`src/rtl/ysyx_23060184_lsu.sv`:
```
// Load/store unit: accepts one instruction from execute, runs at most one
// memory transaction on a valid/ready request channel, formats load data and
// presents the result to writeback. Non-memory instructions pass straight to DONE.
module ysyx_23060184_lsu #(
  parameter int DATA_WIDTH = 32
) (
  input  logic                  clk,
  input  logic                  rstn,
  input  logic                  Evalid,
  output logic                  Mready,
  input  logic [DATA_WIDTH-1:0] ALUResult,
  input  logic [DATA_WIDTH-1:0] WriteData,
  input  logic                  MemRead,
  input  logic                  MemWrite,
  input  logic [2:0]            MemOp,
  output logic                  mem_req_valid,
  input  logic                  mem_req_ready,
  output logic                  mem_req_wen,
  output logic [DATA_WIDTH-1:0] mem_req_addr,
  output logic [DATA_WIDTH-1:0] mem_req_wdata,
  output logic [3:0]            mem_req_wmask,
  input  logic                  mem_resp_valid,
  input  logic [DATA_WIDTH-1:0] mem_resp_rdata,
  output logic                  Mvalid,
  input  logic                  Wready,
  output logic [DATA_WIDTH-1:0] WbData,
  output logic                  MemErr
);

  typedef enum logic [1:0] {
    IDLE = 2'd0,
    REQ  = 2'd1,
    WAIT = 2'd2,
    DONE = 2'd3
  } state_t;

  state_t state_reg, state_next;

  // Captured instruction
  logic [DATA_WIDTH-1:0] addr_reg;
  logic [DATA_WIDTH-1:0] store_data_reg;
  logic                  mem_read_reg;
  logic                  mem_write_reg;
  logic [2:0]            mem_op_reg;
  logic                  err_reg;
  logic [DATA_WIDTH-1:0] wb_data_reg;

  logic                  accept;
  logic                  in_err;
  logic                  in_is_mem;
  logic [1:0]            off;
  logic [DATA_WIDTH-1:0] store_wdata;
  logic [3:0]            store_wmask;
  logic [DATA_WIDTH-1:0] load_shifted;
  logic [DATA_WIDTH-1:0] load_data;

  assign accept    = (state_reg == IDLE) && Evalid;
  assign in_is_mem = MemRead | MemWrite;
  assign off       = addr_reg[1:0];

  // Classify the incoming instruction: bad funct3, misalignment or read+write
  always_comb begin
    logic bad_op;
    logic misalign;
    bad_op   = (MemOp == 3'b011) || (MemOp[2:1] == 2'b11) ||
               ((MemOp[2:1] == 2'b10) && MemWrite);
    misalign = ((MemOp[1:0] == 2'b01) && ALUResult[0]) ||
               ((MemOp[1:0] == 2'b10) && (ALUResult[1:0] != 2'b00));
    in_err   = (MemRead & MemWrite) | (in_is_mem & (bad_op | misalign));
  end

  // Store lane placement: replicate data across lanes, enable the addressed bytes
  always_comb begin
    store_wdata = store_data_reg;
    store_wmask = 4'b0000;
    if (mem_write_reg) begin
      case (mem_op_reg[1:0])
        2'b00: begin
          store_wdata = {4{store_data_reg[7:0]}};
          store_wmask = 4'b0001 << off;
        end
        2'b01: begin
          store_wdata = {2{store_data_reg[15:0]}};
          store_wmask = 4'b0011 << off;
        end
        default: begin
          store_wdata = store_data_reg;
          store_wmask = 4'b1111;
        end
      endcase
    end
  end

  // Load formatting: bring the addressed lane down, then sign/zero extend
  always_comb begin
    load_shifted = mem_resp_rdata >> {off, 3'b000};
    case (mem_op_reg)
      3'b000:  load_data = {{24{load_shifted[7]}}, load_shifted[7:0]};
      3'b100:  load_data = {24'd0, load_shifted[7:0]};
      3'b001:  load_data = {{16{load_shifted[15]}}, load_shifted[15:0]};
      3'b101:  load_data = {16'd0, load_shifted[15:0]};
      default: load_data = mem_resp_rdata;
    endcase
  end

  // Next-state logic for the single-transaction sequencer
  always_comb begin
    state_next = state_reg;
    case (state_reg)
      IDLE: begin
        if (Evalid) begin
          if (!in_is_mem || in_err) state_next = DONE;
          else                      state_next = REQ;
        end
      end
      REQ:     if (mem_req_ready)  state_next = WAIT;
      WAIT:    if (mem_resp_valid) state_next = DONE;
      DONE:    if (Wready)         state_next = IDLE;
      default: state_next = IDLE;
    endcase
  end

  // State register
  always_ff @(posedge clk or negedge rstn) begin
    if (!rstn) state_reg <= IDLE;
    else       state_reg <= state_next;
  end

  // Capture the instruction on acceptance; overwrite the result with load data on response
  always_ff @(posedge clk or negedge rstn) begin
    if (!rstn) begin
      addr_reg       <= '0;
      store_data_reg <= '0;
      mem_read_reg   <= 1'b0;
      mem_write_reg  <= 1'b0;
      mem_op_reg     <= 3'b000;
      err_reg        <= 1'b0;
      wb_data_reg    <= '0;
    end else if (accept) begin
      addr_reg       <= ALUResult;
      store_data_reg <= WriteData;
      mem_read_reg   <= MemRead;
      mem_write_reg  <= MemWrite;
      mem_op_reg     <= MemOp;
      err_reg        <= in_err;
      wb_data_reg    <= ALUResult;
    end else if ((state_reg == WAIT) && mem_resp_valid && mem_read_reg) begin
      wb_data_reg    <= load_data;
    end
  end

  // Request fields come from captured registers, so they stay stable in REQ
  assign mem_req_valid = (state_reg == REQ);
  assign mem_req_wen   = mem_write_reg;
  assign mem_req_addr  = {addr_reg[DATA_WIDTH-1:2], 2'b00};
  assign mem_req_wdata = store_wdata;
  assign mem_req_wmask = store_wmask;

  assign Mready = (state_reg == IDLE);
  assign Mvalid = (state_reg == DONE);
  assign WbData = wb_data_reg;
  assign MemErr = err_reg;

endmodule
```
`config.mk`:
```
export PLATFORM = asap7
export DESIGN_NAME = ysyx_23060184_lsu
export DESIGN_NICKNAME = d
export VERILOG_FILES = /design/src/rtl/ysyx_23060184_lsu.sv
export SDC_FILE = /design/constraint.sdc
export NUM_CORES = 1
export LEC_CHECK = 0
export ABC_AREA = 0
export BUFFER_PORTS_ARGS = -buffer_cell BUFx3_ASAP7_75t_R
export CAP_MARGIN = 20
export CORE_ASPECT_RATIO = 0.8
export CORE_MARGIN = 1
export CORE_UTILIZATION = 25
export CORNER = WC
export CTS_BUF_LIST = BUFx16f_ASAP7_75t_R
export CTS_CLUSTER_DIAMETER = 30
export DETAILED_ROUTE_END_ITERATION = 10
export PLACE_DENSITY = 0.45
export SETUP_SLACK_MARGIN = 50.0
export SKIP_LAST_GASP = 1
export SYNTH_ARGS = -nofsm -noshare
export SYNTH_HDL_FRONTEND = slang
export SYNTH_SLANG_ARGS = --single-unit
```
`constraint.sdc`:
```
# times in ps, capacitances in fF
create_clock -name clk -period 500 [get_ports clk]
set_input_delay 100 -clock clk [delete_from_list [all_inputs] [get_ports clk]]
set_output_delay 100 -clock clk [all_outputs]
set_load 5 [all_outputs]
```
## Word level (Yosys, flattened, before mapping)

Index checks and enable logic that the tools add are counted.

| operators by class | value |
|---|---|
| shift-type cells | 3 |
| muxes and demuxes | 13 |
| reduce and logical (&&, ||, !) cells | 17 |
| bitwise logic cells | 5 |
| equality and inequality tests | 16 |

Operators by type and width:

| operator | number |
|---|---|
| 32-bit case mux with 4 select lines | 1 |
| 32-bit 2-to-1 mux | 3 |
| 32-bit case mux with 2 select lines | 1 |
| 32-bit by 5-bit right shift with 16-bit output | 1 |
| 2-bit equality test (second input constant) | 5 |
| 2-bit 2-to-1 mux | 5 |
| 2-bit case mux with 4 select lines | 1 |
| 4-bit case mux with 2 select lines | 1 |
| 2-bit by 1-bit equality test with 1-bit output (second input constant) | 3 |
| 3-bit equality test (second input constant) | 2 |
| 1-bit logical AND | 6 |
| 2-bit logical NOT | 2 |
| 1-bit logical OR | 4 |
| 4-bit 2-to-1 mux | 1 |
| 2-bit by 1-bit inequality test with 1-bit output (second input constant) | 2 |
| 2-bit inequality test (second input constant) | 2 |
| 4-bit AND reduction | 1 |
| 2-bit nonzero test | 2 |
| 1-bit by 2-bit left shift with 4-bit output (first input constant) | 1 |
| 2-bit by 2-bit left shift with 4-bit output (first input constant) | 1 |
| 3-bit by 1-bit equality test with 1-bit output (second input constant) | 1 |
| 3-bit by 2-bit equality test with 1-bit output (second input constant) | 1 |
| 3-bit logical NOT | 1 |
| 1-bit bitwise OR | 3 |
| other kinds (2) | 3 |

| storage, ports and cells | value |
|---|---|
| word-level logic and storage cells | 62 |
| register bits after elaboration | 104 |
| bits of input ports | 107 |
| output and inout port bits | 105 |

## Logic depth before layout (Yosys ltp)

Gate-level depths: netlist of run 1.

| logic depth | value |
|---|---|
| depth in word-level cells | 10 |
| mapped depth | 9 |
| depth with buffers taken out | 6 |

## Least setup slack after synthesis of run 1

Ideal clock, no wire load.

| timing | value |
|---|---|
| path kind | reg2out |
| from | register mem_op_reg[0] |
| to | output mem_req_wdata[31] |
| arrival time | 416.5 ps |
| required time | 400.0 ps |
| slack | -16.5 ps |
| buffers on the path | 3 |
| cell stages (with the launch flop) | 8 |
| path through | DFFASRHQNx1 > INVx1 > BUFx2 > BUFx2 > BUFx2 > NAND2x1 > OA211x2 > AO21x1 |

| on the way | value |
|---|---|
| cells in the longest elaborated chain, start to end | 3 |
| elaborated cells on any way between the ends | 4 |
| those cells by class | eq/ne (1); mux (2); reduce/logical (1) |

RTL lines:

| what | RTL line | text |
|---|---|---|
| from (decl) | 44 | `logic [2:0] mem_op_reg;` |
| from (signal assigned) | 144 | `mem_op_reg <= MemOp;` |
| 2-bit by 1-bit equality test with 1-bit output / 2-bit logical NOT (equally long branches) | 77 | `case (mem_op_reg[1:0])` |
| 32-bit case mux with 2 select lines * | 77 |  |
| 32-bit 2-to-1 mux * | 76 | `if (mem_write_reg) begin` |
| to (decl) | 20 | `output logic [DATA_WIDTH-1:0] mem_req_wdata,` |

Every way passes the cells marked *; elsewhere a longest branch is shown, timed or not.

## Worst setup path in the final report of run 1

| timing | value |
|---|---|
| from | register mem_op_reg[1] |
| to | output mem_req_wdata[26] |

Same word-level chain as after synthesis.

==> results.sh, run 1 <==
export IMPL_status="complete, no violations"
export IMPL_power_switching_uw=646.7
export IMPL_synth_cell_type_count=29
export IMPL_syn_inst=684
export IMPL_layout_drive_gt1_share_pct=47.23
export IMPL_die_x_um=23.04
export IMPL_first_iter_violations=138
export IMPL_slowest_delay_ps=111
export IMPL_use_m4_pct=3.269
export IMPL_remaining_drc_errors=0
export IMPL_overflow=0
export IMPL_use_m3_pct=11.90
export IMPL_utilization_pct=34.23
export IMPL_grt_pass1_wl_um=3896
export IMPL_layout_nets=1093
export IMPL_fp_dieH_um=18.83
export IMPL_crit_reg2reg_launch="addr_reg[1]"
export IMPL_core_rowCount=62
export IMPL_clock_skew_ps=5.057
export IMPL_ys_seq_area_share_pct=44.53
export IMPL_drt_pass1_iterations=4
export IMPL_busiest_layer="M2"
export IMPL_layout_common_cells="BUFx3, DFFASRHQNx1, TIEHIx1"
export IMPL_startpoint="mem_op_reg[1]"
export IMPL_combPwrFrac_pct=64.0
export IMPL_rrSetupSlack_ps=45
export IMPL_p_seq_share_pct=24.0
export IMPL_netlist_area_um2=88.53
export IMPL_final_common_cell="BUFx3"
export IMPL_worstMarginPinSlew_ps=220.1
export IMPL_ir_worst_vdd_uv=3875
export IMPL_netlist_top_cell_by_area="DFFASRHQNx1"
export IMPL_clkTransAtPathRegs_ps=20
export IMPL_path_cells="BUFx3 -> AND2x4 -> OA211x2 -> AO21x1 -> BUFx3"
export IMPL_synthTopCellsByArea="DFFASRHQNx1, AO21x1, AND2x2"
export IMPL_path_max_fanout=8
export IMPL_yosysWarnings=1
export IMPL_slowest_stage="DFFASRHQNx1"
export IMPL_setup_violations=0
export IMPL_p_leak_uw=1.368
export IMPL_viasPerCell=6.570
export IMPL_tritoncts="done"
export IMPL_cts_root_buffer="BUFx16f"
export IMPL_power_density_nw_per_um2=12910
export IMPL_syn_avg_cell_area_um2=0.1294
export IMPL_worst_r2r_cell_count=8
export IMPL_fmax_ghz=2.025
export IMPL_timing_hold_ws_ps=58.61
export IMPL_rsz0062_at_grt="true"
export IMPL_drv_cap=0
export IMPL_dp_hpwl_um=2028
export IMPL_slew_headroom_pct=31.22
export IMPL_hp_class="primary input to register"
export IMPL_ys_ff_latch=104
export IMPL_fp_coreArea_um2=351.6
export IMPL_wl_um=2743
export IMPL_cp_data_arrival_time_ps=394
export IMPL_port_buffers=209
export IMPL_yosysTopAreaCellShare_pct=44.53
export IMPL_netSwitchingFraction_pct=41.62
export IMPL_grtUsagem2_pct=18.92
export IMPL_ioPinCount=212
export IMPL_cts_max_level=3
export IMPL_final_period_utilization_pct=98.76
export IMPL_area_delta_synth_final_pct=35.97
export IMPL_cts_sinks=104
export IMPL_crit_path_start_kind="register"
export IMPL_nFillCells=1848
export IMPL_cp_endpoint="mem_req_wdata[26]"
export IMPL_ant_nets=0
export IMPL_track_usage_pct=7.379
export IMPL_cts_buffers_inserted=9
export IMPL_endpoint_kind="primary output"
export IMPL_gp_congestion=0.5503
export IMPL_path_depth=5
export IMPL_r2r_end="WbData[27]"
export IMPL_post_drt_wl_per_cell_um=2.460
export IMPL_clkLatencyLatePin_ps=68
export IMPL_path_buf_inv=2
export IMPL_cts_path_max_buffers=2
export IMPL_drv_slew=0
export IMPL_start_util_pct=25.18
export IMPL_antenna_diode_count=0
export IMPL_hold_viol_final=0
export IMPL_grt_pass1_vias=6464
export IMPL_cp_top_family="flip-flops"
export IMPL_crit_type="register to primary output"
export IMPL_cp_required_ps=400
export IMPL_post_route_cell_area_um2=120.4
export IMPL_via_count=7325
export IMPL_period_needed_ps=493.8
export IMPL_pwr_share_clk_pct=12.0
export IMPL_dieArea_um2=433.8
export IMPL_power_internal_uw=905.7
export IMPL_place_area_um2=111.4
export IMPL_grt_max_degree=75
export IMPL_cpMostUsedCell="BUFx3"
==> stage by stage <==
step | setup slack, ps | setup TNS, ps | cells | total power [uW]
finish | 6.196 | 0 | 1115 | 1554
global route | -4.905 | -23.28 | 1115 | 1612
CTS | -7.771 | -28.26 | 1089 | 1502
detailed placement | 31.55 | 0 | 1064 | 1288
global placement | 38.22 | 0 | 1064 | 1287
floorplan | 32.58 | 0 | 788 | 1079
==> layout make-up <==
type	instances	area [um2]	share of cell area [%]
flip-flops and latches	104	39.42	32.75
well taps	124	3.616	3.004
clock inverters	7	0.8748	0.7267
clock buffers	9	2.887	2.398
tie cells	106	4.636	3.852
inverters	89	3.980	3.307
repair buffers	274	25.89	21.51
multi-input cells	402	39.06	32.45
==> power groups by stage <==
stage	combinational [uW]	sequential [uW]	clock, uW
after floorplan	710	369	0
after global placement	912	375	0
after detailed placement	912	376	0
after CTS	942	371	190
after global routing	1040	377	197
final	995	372	187
==> what timing repair did <==
action	CTS	global route
gates resized for setup	31	43
setup buffers	7	23
pin swaps	3	18
gates cloned	2	3
hold buffers	0	0
endpoints found under the setup margin	49	49
==> metal layers <==
layer	routed length [um]	up-vias	part of all wire, %
M7	0	-	0
M1	-	2704	-
M3	1112	428	41
M2	1233	4063	45
M6	0	0	0
M5	131	2	4.8
M4	266	128	9.7
==> cell usage after synthesis, drive strengths merged <==
| master | instances |
|---|---|
| AND2 | 81 |
| AND3 | 10 |
| AND4 | 2 |
| AND5 | 4 |
| AO21 | 106 |
| AO22 | 6 |
| AO221 | 18 |
| AO32 | 1 |
| AOI21 | 3 |
| BUF | 87 |
| DFFASRHQN | 104 |
| INV | 89 |
| NAND2 | 35 |
| NOR2 | 22 |
| OA21 | 48 |
| OA211 | 13 |
| OA22 | 1 |
| OAI21 | 2 |
| OAI22 | 7 |
| OR2 | 10 |
| OR3 | 33 |
| TIEHI | 1 |
| TIELO | 1 |
==> cell families (layout without fill, tap and decap cells) <==
family,Yosys count,in the layout,share of synthesized area [%]
compound gates,205,205,23.86
buf+inv,176,379,11.79
flops,104,104,44.53
other cells,2,106,0.09881
simple gates,197,197,19.71
==> worst reg2reg max path, delay by kind of cell, from the launching register on <==
family	cells	stage delay (ps)
AO/OA/AOI/OAI	3	126
flip-flops	1	93
buffers and inverters	2	81
AND/OR/NAND/NOR	3	146
==> worst min-delay path by stage <==
stage | startpoint | endpoint | slack (ps) | depth (start not counted)
2_1_floorplan | rstn | MemErr | 72 | 0
3_3_place_gp | addr_reg[16] | addr_reg[16] | 102 | 2
3_5_place_dp | store_data_reg[29] | store_data_reg[29] | 102 | 2
4_1_cts | WriteData[22] | store_data_reg[22] | 54 | 2
5_1_grt | WriteData[20] | store_data_reg[20] | 54 | 2
6_report | WriteData[22] | store_data_reg[22] | 59 | 2
Note: power is estimated with default switching activity, not from simulation.
==> inputs of run 2 (changes only) <==
Settings changed: SETUP_SLACK_MARGIN 50.0 to not set.
==> run 2 against run 1 <==
  * Sequential share of layout area is 1.4 points higher
  * Clock power is 4% lower
  * Critical endpoint is now WbData[31]
  * Register-to-register slack worse by 36 ps
  * Largest cell class unchanged
  * Critical path type is now register to register
  * Clock skew is 0.55 ps higher
  * Die area stayed put
  * Clock-buffer cell count stayed put
==> results.sh, run 2 (same netlist as run 1, synthesis figures left out) <==
export IMPL_setup_violations=0
export IMPL_rrSetupSlack_ps=9
export IMPL_hold_viol_final=0
export IMPL_worstMarginPinSlew_ps=227.5
export IMPL_overflow=0
export IMPL_period_needed_ps=491.5
export IMPL_area_delta_synth_final_pct=30.22
export IMPL_p_leak_uw=1.263
export IMPL_core_rowCount=62
export IMPL_cp_required_ps=561
export IMPL_clkLatencyLatePin_ps=70
export IMPL_ir_worst_vdd_uv=2959
export IMPL_antenna_diode_count=0
export IMPL_path_max_fanout=16
export IMPL_layout_drive_gt1_share_pct=44.48
export IMPL_cts_root_buffer="BUFx16f"
export IMPL_crit_type="register to register"
export IMPL_hp_class="primary input to register"
export IMPL_status="complete, no violations"
export IMPL_fmax_ghz=2.035
export IMPL_wl_um=2709
export IMPL_post_drt_wl_per_cell_um=2.499
export IMPL_fp_coreArea_um2=351.6
export IMPL_gp_congestion=0.5539
export IMPL_cts_hold_buf=0
export IMPL_remaining_drc_errors=0
export IMPL_grt_pass1_vias=6518
export IMPL_track_usage_pct=7.437
export IMPL_fin_ws_ps=8.543
export IMPL_rsz0062_at_grt="true"
export IMPL_via_count=7174
export IMPL_utilization_pct=32.78
export IMPL_place_ws_ps=16.07
export IMPL_slew_headroom_pct=28.90
export IMPL_endpoint_kind="register"
export IMPL_dieArea_um2=433.8
export IMPL_port_buffers=209
export IMPL_viasPerCell=6.618
export IMPL_ioPinCount=212
export IMPL_tritoncts="done"
export IMPL_clock_skew_ps=5.604
export IMPL_cts_sinks=104
export IMPL_crit_reg2reg_launch="addr_reg[1]"
export IMPL_r2r_end="WbData[31]"
export IMPL_drv_cap=0
export IMPL_power_density_nw_per_um2=12720
export IMPL_dp_hpwl_um=2026
export IMPL_cp_data_arrival_time_ps=552
export IMPL_drt_pass1_iterations=4
export IMPL_start_util_pct=25.18
export IMPL_min_to="store_data_reg[22]"
export IMPL_layout_nets=1062
export IMPL_grt_max_degree=62
export IMPL_final_period_utilization_pct=98.29
export IMPL_startpoint="addr_reg[1]"
export IMPL_drv_slew=0
export IMPL_worst_r2r_cell_count=7
export IMPL_cts_max_level=3
export IMPL_fp_dieH_um=18.83
export IMPL_die_x_um=23.04
export IMPL_first_iter_violations=212
export IMPL_final_common_cell="BUFx3"
export IMPL_crit_path_start_kind="register"
export IMPL_grt_pass1_wl_um=3923
export IMPL_clkTransAtPathRegs_ps=19
export IMPL_worstHoldPathCells=2
export IMPL_cts_path_max_buffers=2
export IMPL_hp_start="WriteData[22]"
export IMPL_nFillCells=1793
export IMPL_ant_nets=0
export IMPL_layout_common_cells="BUFx3, DFFASRHQNx1, TIEHIx1"
export IMPL_cts_buffers_inserted=9
-- run 2: final cells by class --
cell class	instances	area (um2)	area share, %
flip-flops and latches	104	39.42	34.20
multi-input cells	402	38.64	33.51
repair buffers	243	21.65	18.78
tie cells	106	4.636	4.022
inverters	89	3.951	3.427
well taps	124	3.616	3.136
clock buffers	9	2.887	2.504
clock inverters	7	0.4811	0.4174
-- run 2: worst max-delay path by stage --
stage                        endpoint  slack, ps  depth (start not counted)
finish                     WbData[31]          9                          7
global route        mem_req_wdata[26]         -2                          5
CTS                  mem_req_wmask[2]        0.8                          6
detailed placement         WbData[31]         16                          7
global placement           WbData[31]         24                          7
floorplan           mem_req_wdata[31]          6                          7
-- run 2: worst max-delay path: stages (launching register included) --
cell,delay [ps]
DFFASRHQNx1,113
BUFx6f,49
AND2x4,33
AO21x1,42
AO22x2,46
OR3x2,91
OR3x1,60
AO32x1,46
-- run 2: per-stage QoR --
| step | hold WS, ps | std cells | setup TNS (ps) | total power, uW | cell area [um2] |
|---|---|---|---|---|---|
| finish | 56.31 | 1084 | 0 | 1466 | 115.3 |
| global route | 52.34 | 1084 | -3.694 | 1525 | 115.3 |
| CTS | 54.56 | 1081 | 0 | 1473 | 114.8 |
| detailed placement | 102.1 | 1063 | 0 | 1284 | 111.1 |
| global placement | 102.4 | 1063 | 0 | 1285 | 111.1 |
| floorplan | 71.75 | 788 | 0 | 1073 | 93.14 |
-- run 2: timing repair --
item	4_1_cts	5_1_grt
endpoints found under the hold margin	0	0
pin swaps	1	0
resized for setup	9	8
endpoints found under the setup margin	26	21
setup buffers	2	3
-- run 2: power breakdown --
part           leakage (uW)  internal, uW  switching, uW
logic                 0.951           414            499
clock network        0.0704           100           79.2
registers             0.241           329           43.3
total                  1.26           843            621
-- run 2: per-layer routing --
layer | vias to the layer above | wire (um) | global-route usage [%]
M1 | 2642 | - | -
M2 | 3956 | 1191 | 18.59
M3 | 445 | 1106 | 12.52
M4 | 131 | 290 | 3.305
M5 | 0 | 121 | 2.534
M6 | 0 | 0 | 0
M7 | - | 0 | 0
